`config.mk`:
```
export PLATFORM = ihp-sg13g2
export DESIGN_NAME = cd_rx_fetch
export DESIGN_NICKNAME = d
export VERILOG_FILES = /design/src/rtl/cd_pkg.sv /design/src/rtl/cd_fifo2.sv /design/src/rtl/cd_rx_fetch.sv
export SDC_FILE = /design/constraint.sdc
export NUM_CORES = 1
export LEC_CHECK = 0
export BUFFER_PORTS_ARGS = -buffer_cell sg13g2_buf_4
export CAP_MARGIN = 25
export CORE_MARGIN = 22
export CORE_UTILIZATION = 58
export DETAILED_ROUTE_END_ITERATION = 8
export PLACE_DENSITY_LB_ADDON = 0.12
export SYNTH_ARGS = -nofsm -noshare
export SYNTH_HDL_FRONTEND = slang
export SYNTH_HIERARCHICAL = 1
export SYNTH_SLANG_ARGS = --single-unit
```
`constraint.sdc`:
```
create_clock -name i_clk -period 1.5 [get_ports i_clk]
set_input_delay 0.45 -clock i_clk [delete_from_list [all_inputs] [get_ports i_clk]]
set_output_delay 0.45 -clock i_clk [all_outputs]
set_load 0.05 [all_outputs]
```
`src/rtl/cd_pkg.sv`:
```
// Shared constants and types for the cdbus RX fetch engine: CSR map of the
// cdbus core, flag bit positions, control command values and the FSM states.
package cd_pkg;

  localparam logic [4:0] A_INT_FLAG = 5'h10;
  localparam logic [4:0] A_RX_CTRL  = 5'h14;
  localparam logic [4:0] A_RX_LEN   = 5'h15;
  localparam logic [4:0] A_RX_DATA  = 5'h16;

  localparam int B_RX_PEND = 1;
  localparam int B_RX_ERR  = 3;

  localparam logic [7:0] C_RX_DONE = 8'h01;
  localparam logic [7:0] C_RX_CLR  = 8'h10;

  typedef enum logic [3:0] {
    IDLE,
    STAT,
    STAT_W,
    CLR_E,
    LEN,
    LEN_W,
    DATA,
    DATA_W,
    DONE
  } state_t;

  // Increment that sticks at 255 so a long error storm never wraps the count.
  function automatic logic [7:0] satInc(input logic [7:0] value);
    return (value == 8'hFF) ? value : value + 8'd1;
  endfunction

endpackage

```
`src/rtl/cd_fifo2.sv`:
```
// Two-entry register FIFO holding {data, last} for the outgoing byte stream.
// Head entry drives the stream outputs directly, so data/last are stable
// while a byte waits for the consumer.
module cd_fifo2 (
  input  logic       i_clk,
  input  logic       i_reset,
  input  logic       i_push,
  input  logic [8:0] i_din,
  input  logic       i_ready,
  output logic       o_valid,
  output logic [8:0] o_dout,
  output logic [1:0] o_count
);

  logic [8:0] r_head;
  logic [8:0] r_tail;
  logic [1:0] r_count;
  logic       w_pop;

  assign w_pop   = (r_count != 2'd0) && i_ready;
  assign o_valid = (r_count != 2'd0);
  assign o_dout  = r_head;
  assign o_count = r_count;

  // Storage and occupancy; a simultaneous push and pop keeps the count unchanged.
  always_ff @(posedge i_clk) begin
    if (i_reset) begin
      r_head  <= '0;
      r_tail  <= '0;
      r_count <= 2'd0;
    end else begin
      case ({i_push, w_pop})
        2'b10: begin
          if (r_count == 2'd0) r_head <= i_din;
          else                 r_tail <= i_din;
          r_count <= r_count + 2'd1;
        end
        2'b01: begin
          r_head  <= r_tail;
          r_count <= r_count - 2'd1;
        end
        2'b11: begin
          if (r_count == 2'd1) begin
            r_head <= i_din;
          end else begin
            r_head <= r_tail;
            r_tail <= i_din;
          end
        end
        default: ;
      endcase
    end
  end

  a_noPushWhenFull: assert property (@(posedge i_clk) disable iff (i_reset)
                                      !(i_push && (r_count == 2'd2)));

endmodule

```
`src/rtl/cd_rx_fetch.sv`:
```
// CSR master that drains received frames from the cdbus core RX page and
// replays them as a byte stream with a last-byte marker, then releases the
// page. Started by irq or by a periodic status poll while idle.
module cd_rx_fetch
  import cd_pkg::*;
#(
  parameter int unsigned POLL_DIV = 1024
) (
  input  logic       i_clk,
  input  logic       i_reset,
  input  logic       i_irq,
  output logic [4:0] o_csr_address,
  output logic       o_csr_read,
  input  logic [7:0] i_csr_readdata,
  output logic       o_csr_write,
  output logic [7:0] o_csr_writedata,
  output logic [7:0] o_m_data,
  output logic       o_m_valid,
  output logic       o_m_last,
  input  logic       i_m_ready,
  output logic [7:0] o_err_cnt
);

  localparam int PW = (POLL_DIV > 2) ? $clog2(POLL_DIV) : 1;
  localparam logic [PW-1:0] POLL_LAST = PW'(POLL_DIV - 1);

  state_t        r_state;
  logic [PW-1:0] r_pollCnt;
  logic [7:0]    r_remain;
  logic [7:0]    r_errCnt;

  logic          w_pollHit;
  logic          w_room;
  logic          w_fifoEmpty;
  logic          w_push;
  logic [8:0]    w_pushWord;
  logic [8:0]    w_headWord;
  logic [1:0]    w_fifoCount;

  assign w_pollHit   = (POLL_DIV != 0) && (r_pollCnt == POLL_LAST);
  assign w_fifoEmpty = (w_fifoCount == 2'd0);
  assign w_room      = w_fifoEmpty || ((w_fifoCount == 2'd1) && i_m_ready);
  assign w_push      = (r_state == DATA_W);
  assign w_pushWord  = {i_csr_readdata, (r_remain == 8'd1)};

  assign o_m_data  = w_headWord[8:1];
  assign o_m_last  = w_headWord[0];
  assign o_err_cnt = r_errCnt;

  cd_fifo2 u_fifo (
    .i_clk   (i_clk),
    .i_reset (i_reset),
    .i_push  (w_push),
    .i_din   (w_pushWord),
    .i_ready (i_m_ready),
    .o_valid (o_m_valid),
    .o_dout  (w_headWord),
    .o_count (w_fifoCount)
  );

  // CSR strobes decoded from the state so the DATA read can react to this cycle's m_ready.
  always_comb begin
    o_csr_address   = '0;
    o_csr_read      = 1'b0;
    o_csr_write     = 1'b0;
    o_csr_writedata = '0;
    case (r_state)
      STAT: begin
        o_csr_address = A_INT_FLAG;
        o_csr_read    = 1'b1;
      end
      LEN: begin
        o_csr_address = A_RX_LEN;
        o_csr_read    = 1'b1;
      end
      DATA: begin
        o_csr_address = A_RX_DATA;
        o_csr_read    = w_room;
      end
      CLR_E: begin
        o_csr_address   = A_RX_CTRL;
        o_csr_write     = 1'b1;
        o_csr_writedata = C_RX_CLR;
      end
      DONE: begin
        o_csr_address   = A_RX_CTRL;
        o_csr_write     = w_fifoEmpty;
        o_csr_writedata = C_RX_DONE;
      end
      default: ;
    endcase
  end

  // Fetch sequencer: status check, error clear, length read, byte reads, page release.
  always_ff @(posedge i_clk) begin
    if (i_reset) begin
      r_state   <= IDLE;
      r_pollCnt <= '0;
      r_remain  <= 8'd0;
      r_errCnt  <= 8'd0;
    end else begin
      case (r_state)
        IDLE: begin
          r_pollCnt <= w_pollHit ? '0 : r_pollCnt + 1'b1;
          if (i_irq || w_pollHit) r_state <= STAT;
        end
        STAT:   r_state <= STAT_W;
        STAT_W: begin
          if (i_csr_readdata[B_RX_ERR])       r_state <= CLR_E;
          else if (i_csr_readdata[B_RX_PEND]) r_state <= LEN;
          else                                r_state <= IDLE;
        end
        CLR_E: begin
          r_errCnt <= satInc(r_errCnt);
          r_state  <= IDLE;
        end
        LEN:    r_state <= LEN_W;
        LEN_W: begin
          if (i_csr_readdata == 8'd0) begin
            r_state <= DONE;
          end else begin
            r_remain <= i_csr_readdata;
            r_state  <= DATA;
          end
        end
        DATA: begin
          if (w_room) r_state <= DATA_W;
        end
        DATA_W: begin
          r_remain <= r_remain - 8'd1;
          r_state  <= (r_remain == 8'd1) ? DONE : DATA;
        end
        DONE: begin
          if (w_fifoEmpty) r_state <= IDLE;
        end
        default: r_state <= IDLE;
      endcase
    end
  end

endmodule

```
# Word level (Yosys, flattened, before mapping)
# Index checks and enable logic that the tools add are counted.
# Widths: inputs -> output; s select.
word_totals:
  latchBits: 0
  wordCells: 76
  mem_bits_rw: 0
  in_bits: 12
  reg_bits: 50
  mem_bits_ro: 0
  mem_count: 0
op_classes:
  bitwise_logic: 1
  n_div: 0
  n_shift: 0
  order_cmp: 0
  n_addsub: 5
  n_mul: 0
  n_eq_ne: 22
  n_reduce_logical: 19
  n_mux: 22
ops:
  columns: ["op", "n"]
  rows:
  - ["$mux 9", 4]
  - ["$pmux 4 s8", 1]
  - ["$pmux 9 s3", 1]
  - ["$mux 4", 5]
  - ["$pmux 5 s4", 1]
  - ["$pmux 9 s2", 1]
  - ["$eq 4x3->1 const B", 4]
  - ["$pmux 8 s2", 1]
  - ["$add 10x1->10 const B", 1]
  - ["$eq 10x10->1 const B", 1]
  - ["$mux 10", 1]
  - ["$ne 2x2->1 const B", 5]
  - ["$pmux 5 s2", 1]
  - ["$add 8x1->8 const B", 1]
  - ["$eq 4x2->1 const B", 2]
  - ["$eq 8x1->1 const B", 1]
  - ["$eq 8x8->1 const B", 1]
  - ["$logic_not 8->1", 1]
  - ["$mux 8", 1]
  - ["$reduce_bool 2->1", 4]
  - ["$sub 8x1->8 const B", 1]
  - ["$mux 3", 2]
  - ["$reduce_and 2->1", 3]
  - ["$reduce_and 3->1", 2]
  - ["16 further kinds", 23]

# Logic depth before layout (Yosys ltp)
# Gate-level depths: netlist of run 1.
depth:
  ltp_word: 5
  depth_mapped: 9
  mapped_depth_nobuf: 6

# Modules after synthesis
# Netlist of run 1, hierarchy kept.
modules_own_cells:
  columns: ["mod", "n_inst", "cells_each", "area_each_um2"]
  rows:
  - ["cd_rx_fetch", 1, 226, 3338.4]
  - ["cd_fifo2", 1, 141, 2249.9]

# Worst setup path before layout of run 1
# Ideal clock, no wire load.
synth_path:
  kind: "input to output"
  from: "input port i_m_ready"
  to: "output port o_csr_read"
  t_required_ns: 1.050
  t_arrival_ns: 1.091
  stages: 3
  path_slack_ns: -0.041
  n_path_buf: 0
  cell_sequence: "nand2b_1 -> a21oi_1 -> nor3_1"
synth_via:
  elab_chain_cells: 3
synth_rtl:
  columns: ["element", "line_no", "rtl"]
  rows:
  - ["start, declared", "cd_rx_fetch.sv:20", "input logic i_m_ready,"]
  - ["$logic_and 1x1->1", "cd_rx_fetch.sv:42", "assign w_room = w_fifoEmpty || ((w_fifoCount == 2'd1) && i_m_ready);"]
  - ["$logic_or 1x1->1", "cd_rx_fetch.sv:42", null]
  - ["$pmux 1 s2", "cd_rx_fetch.sv:67", "case (r_state)"]
  - ["end, declared", "cd_rx_fetch.sv:13", "output logic o_csr_read,"]
# No other way between the ends.

# Final worst setup path of run 1
layout_path:
  from: "register r_state[0]"
  to: "output port o_csr_read"
layout_via:
  elab_chain_cells: 3
layout_rtl:
  columns: ["element", "line_no", "rtl"]
  rows:
  - ["start, declared", "cd_rx_fetch.sv:27", "state_t r_state;"]
  - ["start signal, assigned", "cd_rx_fetch.sv:131", "r_state <= (r_remain == 8'd1) ? DONE : DATA;"]
  - ["$eq 4x3->1 or $eq 4x1->1 (tied branches)", "cd_rx_fetch.sv:67", null]
  - ["$reduce_or 2->1 (no source line)", null, null]
  - ["$pmux 1 s2 (*)", "cd_rx_fetch.sv:67", null]
# Mark *: on every way between the ends. The rest lies on a longest branch, timed or not.

==> metrics.md, run 1 <==
| Metric | Value |
|---|---|
| Status | completed |
| Flop2flop setup slack | 0.20 ns |
| Combinational power share | 23.4% |
| Post-synthesis simple-gate area fraction | 29.4% |
| Die ar. | 20200 sq um |
| Biggest cell delay along the critical path | 0.25 ns |
| RSZ-0062 raised after global routing | true |
| Post-detailed-route count of antenna-violating nets | 0 |
| Fmax | 0.684 GHz |
| Initial Util | 60.4% |
| Critical-path top delay cell | dfrbpq_2 |
| # H-tree levels | 3 |
| Tap cells | 0 |
| Most used cell, CP | buf_8 |
| Mux cell area share after synthesis | 4.55% |
| Worst EP required | 1.05 ns |
| Vias in the first global route | 2812 |
| Rows | 25 |
| Max Cap Viol | 0 |
| Netlist cell types | 38 |
| Max-fanout violation count | 0 |
| Fin worst setup slack | 0.0377 ns |
| CTS buffer count | 9 |
| Slew margin rel. | 85.2% |
| Via count | 2768 |
| Worst-Margin Slew | 0.372 ns |
| Complex-gate fraction of the synthesized area | 11.1% |
| Synthesis-stage register bit count | 50 |
| Final #Nets | 486 |
| Reg2reg path depth | 7 |
| Final hold vios | 0 |
| Synth area leader | dfrbpq_1 |
| Syn Area/Cell | 15.2 sq um |
| WHS Endpoint | u_fifo/o_dout[1] |
| Worst-skew pair later-pin latency | 0.23 ns |
| PwrDens | 488 nW/um^2 |
| WHS Path Cells | 2 |
| WL per Instance | 22.2 microns |
| Clock root buffer master | buf_4 |
| Mapped Cells | 367 |
| Buffers added on ports | 37 |
| Count leader, synth | dfrbpq_1 |
| Final setup fails | 0 |
| Drt total wl | 10.6 mm |
| Net Sw Power | 818 uW |
| Initial antenna violation count | 0 |
| Path type of the worst min-delay path | reg -> reg |
| Die Wd | 142 microns |
| Largest family of logic cells by synthesized area | simple AND/OR/NAND/NOR gates |
| Drt drc | 0 |
| Post-synthesis xor/xnor area fraction | 3.90% |
| Share of the synthesized area in the top cell type | 43.8% |
| Worst Path Max Fanout | 8 |
| Pleak | 0.191 uW |
| Hpwl dp | 8.45 mm |
| Pre-CTS WS | 0.0902 ns |
| TritonCTS clock tree | built |
| Ant diodes | 0 |
| Synth Warn # | 4 |
| Final worst-path cycle share | 97.5% |
| Critical-path cell list | buf_8, nand2_1, mux2_1, nor3_2, buf_8 |
| Synthesized cell area | 5590 sq um |
| Placed cell count | 462 |
| Core footprint | 9250 sq um |
| Post-synth top cells | dfrbpq_1 (50), nor2_1 (40), a21oi_1 (27) |
| I/O Pins | 45 |
| WS Path Type | reg -> out |
| Cell Count, Final, Fillers Out | 478 |
| Clk pin slew, worst setup/hold paths | 0.05 ns |
| Share of the yosys chip area belonging to registers | 43.8% |
| Synth top area cells | dfrbpq_1 (44%), nor2_1 (5.2%), mux2_1 (4.5%) |
| Die height | 142 microns |
| Internal | 2460 uW |
| Top FF cell, synth | dfrbpq_1 |
| RR Startpoint | r_state[2] |
| Reg power frac | 60.4% |
| DR pass1 iterations | 4 |
| DRT iter0 DRCs | 161 |
| Total power | 3280 uW |
| First-pass GRT wire length | 16.8 mm |
| Crit path time final | 1.46 ns |
| Critical Path Source Type | flop |
| RD Place Congestion | 0.514 |
| Slew Viols, Final | 0 |
| Switch share | 24.9% |
| Max rail drop VDD | 3.38 mV |
| Clock Sinks | 50 |
| Reg2reg end | r_remain[5] |
| Clk buf depth | 2 |
| CP delay by family, top | flip-flops |
| Clock share of power | 16.2% |
| Routed vias/inst | 5.79 |
| Hold path start | u_fifo/r_tail[1] |
| CP Capture Type | output pin |
| Largest net degree at the start of global routing | 9 |
| Area growth syn-to-layout | 20.2% |
| Share of cells above drive strength 1 | 15.1% |
| Total GRT Usage | 7.36% |
| Buffers and inverters on the worst path | 2 |
| Crit path DAT | 1.01 ns |
| GR Overflow Total | 0 |
| Final Skew | 0.00767 ns |
[per-layer routing]
| metal | routed length, microns | GRT usage, % |
|---|---|---|
| Metal2 | 5210 | 17.6 |
| Metal3 | 5030 | 12.5 |
| Metal5 | 0 | 0 |
| Metal4 | 384 | 0 |
[cell families after synthesis]
kind of cell / Yosys count
xor gates and xnor gates: 15
other: 3
muxes: 14
AOI/OAI and AO/OA: 62
and+or+nand+nor: 178
buffers and inverters: 45
DFF: 50
[layout by cell type, fill, tap and decap left out, drive strengths merged]
cell	Yosys	routed
buf	28	79
tiehi	2	50
dfrbpq	50	50
nor2	42	42
a21oi	27	27
nor2b	27	27
nor4	24	24
inv	17	23
nand2	19	19
o21ai	19	19
nor3	15	15
mux2	14	14
nand2b	13	13
nand3	10	10
xor2	10	10
a21o	9	9
and2	9	9
nand4	7	7
tielo	1	7
xnor2	5	5
a221oi	4	4
or2	3	3
a22oi	3	3
or3	3	3
nand3b	2	2
and4	2	2
or4	1	1
and3	1	1
[power groups by stage]
| stage | Sequential, uW | Clock [uW] | Combinational, uW |
|---|---|---|---|
| finish | 1980 | 532 | 766 |
| global route | 1980 | 592 | 825 |
| CTS | 1970 | 549 | 733 |
| detailed placement | 2000 | 0 | 723 |
| global placement | 1990 | 0 | 712 |
| floorplan | 2000 | 0 | 530 |
[registers in the layout (all words and copies together) (netlist names)]
name            cells
o_err_cnt           8
r_remain            8
u_fifo/r_tail       9
u_fifo/o_dout       9
r_pollCnt          10
r_state             4
u_fifo/o_count      2
[repair_timing]
action	CTS	global route
hold buffers	0	0
resized for setup	3	10
hold endpoints to repair	0	0
pin swaps	0	0
setup endpoints to repair	5	4
setup buffers	1	0
[worst max path at each step]
stage	start	end	slack, ns	cells past startpoint
floorplan	r_state[0]	o_csr_write	0.007	5
finish	r_state[0]	o_csr_read	0.04	5
global placement	i_m_ready	u_fifo/o_dout[5]	0.12	6
detailed placement	i_m_ready	o_csr_read	0.09	5
global route	r_state[0]	o_csr_write	-0.04	5
CTS	r_state[3]	o_csr_address[1]	-0.03	3
[cell type report]
class | count | area, sq um
sequential | 50 | 2450
fill | 453 | 2540
inverter | 17 | 99.8
clock buffer | 9 | 131
multi-input combinational | 269 | 2760
timing repair buffer | 70 | 824
tie | 57 | 414
clock inverter | 6 | 32.7
[worst register-to-register path: cells and delay by family (launching register included)]
| family | cells | stage delay [ns] |
|---|---|---|
| AO/OA/AOI/OAI | 1 | 0.08 |
| flip-flops | 1 | 0.24 |
| buffers and inverters | 2 | 0.25 |
| AND/OR/NAND/NOR | 4 | 0.60 |
[stage by stage]
stage,area (sq um),setup TNS [ns],util [%],hold WS (ns)
2_1_floorplan,5990,0,-,0.264
3_3_place_gp,6490,0,70.2,0.285
3_5_place_dp,6490,0,70.2,0.286
4_1_cts,6670,-0.0455,72.1,0.318
5_1_grt,6720,-0.0892,72.6,0.332
6_report,6720,0,72.6,0.315
No activity file was read; power rests on OpenSTA's default activity.
==> run 2: changes to the inputs <==
--- a/config.mk
+++ b/config.mk
@@ -8,7 +8,8 @@
 export BUFFER_PORTS_ARGS = -buffer_cell sg13g2_buf_4
 export CAP_MARGIN = 25
 export CORE_MARGIN = 22
-export CORE_UTILIZATION = 58
+export CORE_UTILIZATION = 53
+export CTS_BUF_LIST = sg13g2_buf_16
 export DETAILED_ROUTE_END_ITERATION = 8
 export PLACE_DENSITY_LB_ADDON = 0.12
 export SYNTH_ARGS = -nofsm -noshare
==> constraint.sdc (replaced) <==
create_clock -name i_clk -period 1.2 [get_ports i_clk]
set_input_delay 0.36 -clock i_clk [delete_from_list [all_inputs] [get_ports i_clk]]
set_output_delay 0.36 -clock i_clk [all_outputs]
set_load 0.05 [all_outputs]
==> run 2 against run 1 <==
Against the previous run:
- worst hold slack gained 0.0013 ns
- first-iteration DRC count decreased by 11%
- non-clock buffer count up 41
- largest cell class unchanged
- clock power grew to 3.1 times the previous value
- count of clock-buffer cells in the layout unchanged
- the flow now finishes with violations (negative setup slack)
==> metrics.md, run 2 (same netlist as run 1, synthesis figures left out) <==
| Metric | Value |
|---|---|
| Clk pin slew, worst setup/hold paths | 0.02 ns |
| Max-fanout violation count | 0 |
| Critical-path cell list | buf_8, nand3b_1, inv_2, or3_2, buf_8 |
| Violated checks | negative setup slack |
| Total power | 5300 uW |
| PwrDens | 701 nW/um^2 |
| Post-place instance area | 6760 sq um |
| CTS buffer count | 9 |
| Most used cell, CP | buf_8 |
| Buffers and inverters on the worst path | 3 |
| GR Overflow Total | 0 |
| First-pass GRT wire length | 18.2 mm |
| DRT iter0 DRCs | 144 |
| Final setup fails | 6 |
| I/O Pins | 45 |
| Crit path time final | 1.26 ns |
| Number of flip-flops in the largest register | 10 |
| Clk buf depth | 2 |
| Worst-skew pair later-pin latency | 0.16 ns |
| Max rail drop VDD | 7.80 mV |
| Finished Cell Area | 7560 sq um |
| Worst EP required | 0.84 ns |
| CP Capture Type | output pin |
| TritonCTS clock tree | built |
| Clock Sinks | 50 |
| Share of cells above drive strength 1 | 20.0% |
| Slew Viols, Final | 0 |
| Buffers added on ports | 37 |
| Worst-Margin Slew | 0.263 ns |
| Reg with most FFs | r_pollCnt |
| Total GRT Usage | 7.39% |
| Critical Path Source Type | flop |
| Hpwl dp | 8.92 mm |
| DR pass1 iterations | 5 |
| Final hold vios | 0 |
| Vias in the first global route | 2978 |
| Clock root buffer master | buf_16 |
| Status | complete, but fails checks |
| Routed vias/inst | 5.66 |
| Critical-path top delay cell | dfrbpq_2 |
| Rows | 26 |
| Hold buffer count at cts | 0 |
| CP Launch Point | r_state[2] |
| Most frequent cells in the layout | buf_1 (51), tiehi (50), dfrbpq_1 (46) |
| Path type of the worst min-delay path | reg -> reg |
| Core footprint | 10000 sq um |
| Drt drc | 0 |
| RR Startpoint | r_state[3] |
| Fmax | 0.797 GHz |
| Die Wd | 147 microns |
| Area growth syn-to-layout | 35.3% |
| Die height | 147 microns |
| Most common cell after layout, fill and taps aside | buf_1 |
| WS Path Type | reg -> out |
| Pre-CTS WS | -0.112 ns |
| Post-detailed-route count of antenna-violating nets | 0 |
| Pleak | 0.213 uW |
| Via count | 2945 |
| # H-tree levels | 3 |
| Slew margin rel. | 89.5% |
| RSZ-0062 raised after global routing | true |
| Initial Util | 55.6% |
| Final Skew | 0.00156 ns |
| CP delay by family, top | simple AND/OR/NAND/NOR gates |
| Drt total wl | 11.6 mm |
| Initial antenna violation count | 0 |
| RD Place Congestion | 0.527 |
| WL per Instance | 22.4 microns |
| Die ar. | 21500 sq um |
| Worst Path Max Fanout | 5 |
| Final #Nets | 527 |
| Ant diodes | 0 |
| Hold path start | u_fifo/r_tail[0] |
| Fin worst setup slack | -0.0551 ns |
| Tap cells | 0 |
| Max Cap Viol | 0 |
| Biggest cell delay along the critical path | 0.22 ns |
| Crit path DAT | 0.90 ns |
| Final worst-path cycle share | 105% |
| Largest net degree at the start of global routing | 9 |
-- run 2: changes by cell type in the layout (fill, tap and decap cells not counted), sizes merged --
cell | before | now
inv | 23 | 24
buf | 79 | 120
-- run 2: where the power goes --
group / internal [uW] / total, uW / switching, uW
clock network: 1110 / 1630 / 522
registers: 2410 / 2490 / 79.5
logic: 532 / 1180 / 643
total: 4050 / 5300 / 1240
-- run 2: metal layers --
layer	routed length, microns	vias to the layer above	GRT usage, %
Metal1	-	1547	-
Metal2	6080	1328	18.5
Metal3	5230	70	11.8
Metal5	0	-	0
Metal4	327	0	0
-- run 2: per-stage QoR --
step | utilization (%) | TNS [ns] | hold WS [ns] | std cells
2_1_floorplan | - | -0.186 | 0.264 | 421
3_3_place_gp | 67.2 | -0.162 | 0.284 | 491
3_5_place_dp | 67.2 | -0.537 | 0.307 | 491
4_1_cts | 73.8 | -0.241 | 0.314 | 513
5_1_grt | 75.2 | -0.477 | 0.335 | 520
6_report | 75.2 | -0.135 | 0.317 | 520
-- run 2: area by class of cell --
type	instances	area, sq um
sequential	50	2460
fill	444	2490
clock buffer	9	408
multi-input combinational	269	2850
timing repair buffer	111	1290
clock inverter	7	38.1
inverter	17	103
tie	57	414
-- run 2: final timing paths --
check / end / slack, ns / cells after the start
worst max-delay path: o_csr_address[2] / -0.06 / 5
worst min-delay path: u_fifo/o_dout[0] / 0.32 / 2
worst max register to register: r_pollCnt[3] / 0.04 / 7
worst min register to register: u_fifo/o_dout[0] / 0.32 / 2
-- run 2: tightest hold or removal path, delay by kind of cell (launching register included) --
kind / cells / cell delay (ns)
flip-flops: 1 / 0.16
buffers and inverters: 1 / 0.05
AO/OA/AOI/OAI: 1 / 0.07
-- run 2: repair_timing --
item	in CTS	in global routing
gates resized for setup	25	13
cloned	0	0
setup buffers	6	7
setup endpoints to repair	14	24
pin swaps	2	10
==> run 3: changes to the inputs <==
--- a/config.mk
+++ b/config.mk
@@ -6,9 +6,9 @@
 export NUM_CORES = 1
 export LEC_CHECK = 0
 export BUFFER_PORTS_ARGS = -buffer_cell sg13g2_buf_4
-export CAP_MARGIN = 25
+export CAP_MARGIN = 20
 export CORE_MARGIN = 22
-export CORE_UTILIZATION = 53
+export CORE_UTILIZATION = 58
 export CTS_BUF_LIST = sg13g2_buf_16
 export DETAILED_ROUTE_END_ITERATION = 8
 export PLACE_DENSITY_LB_ADDON = 0.12
==> constraint.sdc (replaced) <==
create_clock -name i_clk -period 1.4 [get_ports i_clk]
set_input_delay 0.42 -clock i_clk [delete_from_list [all_inputs] [get_ports i_clk]]
set_output_delay 0.42 -clock i_clk [all_outputs]
set_load 0.05 [all_outputs]
==> run 3 against run 2 <==
Against the previous run:
- the flow now finishes without violations
- clock skew increased by 0.00059 ns
- worst setup slack improved by 0.10 ns
- core utilization increased by 1.1 points
- register-to-register slack improved by 0.06 ns
- non-clock buffer count decreased by 30
- largest cell class unchanged
- largest power group unchanged
==> metrics.md, run 3 (same netlist as run 1, synthesis figures left out) <==
| Metric | Value |
|---|---|
| Status | completed |
| Flop2flop setup slack | 0.10 ns |
| CP delay by family, top | buffers and inverters |
| WL per Instance | 23.2 microns |
| Final #Nets | 497 |
| WS Path Type | reg -> out |
| Post-place instance area | 6550 sq um |
| Total GRT Usage | 7.81% |
| Core footprint | 9250 sq um |
| Critical-path cell list | buf_2, mux2_1, nor3_2, buf_8 |
| Fin worst setup slack | 0.0485 ns |
| Area of the multi-input gates | 2760 sq um |
| Critical Path Source Type | flop |
| Worst-Margin Slew | 0.256 ns |
| Max-fanout violation count | 0 |
| Final setup fails | 0 |
| Fmax | 0.740 GHz |
| CTS buffer count | 9 |
| Number of flip-flops in the largest register | 10 |
| Buffers added on ports | 37 |
| Sum Neg Setup Slack | 0 ns |
| Vias in the first global route | 2842 |
| Via count | 2855 |
| Most frequent cells in the layout | tiehi (50), dfrbpq_1 (48), nor2_1 (39) |
| Rows | 25 |
| First-pass GRT wire length | 17.8 mm |
| Worst-skew pair later-pin latency | 0.16 ns |
| Max Cap Viol | 0 |
| RD Place Congestion | 0.515 |
| Worst EP required | 0.98 ns |
| Reg with most FFs | r_pollCnt |
| Drt total wl | 11.3 mm |
| Final hold vios | 0 |
| RSZ-0062 raised after global routing | true |
| Final worst-path cycle share | 96.5% |
| Metal2 WL | 5.81 mm |
| Drt drc | 0 |
| Routed vias/inst | 5.84 |
| FF/Latch Area | 2450 sq um |
| TritonCTS clock tree | built |
| Slew Viols, Final | 0 |
| Die ar. | 20200 sq um |
| Buffers and inverters on the worst path | 2 |
| Most common cell after layout, fill and taps aside | tiehi |
| Pre-CTS WS | 0.0261 ns |
| Final Skew | 0.00215 ns |
| Initial antenna violation count | 0 |
| Clock Sinks | 50 |
| Hold_ws | 0.303 ns |
| DRT iter0 DRCs | 160 |
| Ant diodes | 0 |
| Clk pin slew, worst setup/hold paths | 0.02 ns |
| Biggest cell delay along the critical path | 0.22 ns |
| Path type of the worst min-delay path | reg -> reg |
| Fill cells | 388 |
| Total power | 4370 uW |
| Largest net degree at the start of global routing | 9 |
| Clk buf depth | 2 |
| Max rail drop VDD | 5.27 mV |
| I/O Pins | 45 |
| Die Wd | 142 microns |
| Slew margin rel. | 89.8% |
| Share of cells above drive strength 1 | 14.9% |
| Crit path DAT | 0.93 ns |
| Pleak | 0.186 uW |
| Die height | 142 microns |
| PwrDens | 618 nW/um^2 |
| DR pass1 iterations | 4 |
| Initial Util | 60.4% |
| Crit path time final | 1.35 ns |
| Tap cells | 0 |
| # H-tree levels | 3 |
| Worst Path Max Fanout | 7 |
| GR Overflow Total | 0 |
| Post-detailed-route count of antenna-violating nets | 0 |
| Routed Metal4 length | 344 microns |
| Metal3 routed WL | 5.17 mm |
| CP Capture Type | output pin |
| Clock root buffer master | buf_16 |
| Hpwl dp | 8.73 mm |
| Critical-path top delay cell | dfrbpq_2 |
| Area growth syn-to-layout | 26.4% |
| Finished Cell Area | 7070 sq um |
[run 3: cell count changes in the layout (fill, tap and decap cells not counted), sizes merged]
| cell | change |
|---|---|
| buf | -30 |
| inv | -1 |
[run 3: through the flow]
step	cells	utilization, %
after floorplan	421	-
after global placement	470	70.7
after detailed placement	470	70.7
after CTS	486	75.9
after global routing	489	76.4
final	489	76.4
[run 3: worst paths after layout]
| path | start | endpoint | cells past startpoint |
|---|---|---|---|
| setup reg to reg | r_state[3] | u_fifo/o_dout[5] | 7 |
| setup / recovery | r_state[2] | o_csr_read | 4 |
| hold reg to reg | u_fifo/r_tail[0] | u_fifo/o_dout[0] | 2 |
| hold / removal | u_fifo/r_tail[0] | u_fifo/o_dout[0] | 2 |
[run 3: final cells by class]
cell class | instances | area share [%]
inverter | 17 | 1.41
tie | 57 | 5.86
clock buffer | 9 | 5.78
timing repair buffer | 81 | 12.7
multi-input combinational | 269 | 39.1
sequential | 50 | 34.7
clock inverter | 6 | 0.462
[run 3: tightest hold or removal path, delay by kind of cell, from the launching register on]
kind / cells / cell delay, ns
DFF: 1 / 0.16
buffers and inverters: 1 / 0.04
AOI/OAI and AO/OA: 1 / 0.07
[run 3: routing by layer]
metal	vias up	part of all wire (%)	global-route usage [%]
Metal5	-	0.0088	0
Metal4	2	3.0	0
Metal3	88	46	12.5
Metal2	1280	51	19.6
Metal1	1485	-	-
[run 3: what timing repair did]
action	in CTS	in global routing
setup buffers	1	3
resized for setup	4	6
hold buffers	0	0
pin swaps	0	1
setup endpoints to repair	3	9
[run 3: report_power, final]
group	internal, uW	switching [uW]
Combinational	351	505
Sequential	2070	69.0
Clock	947	432
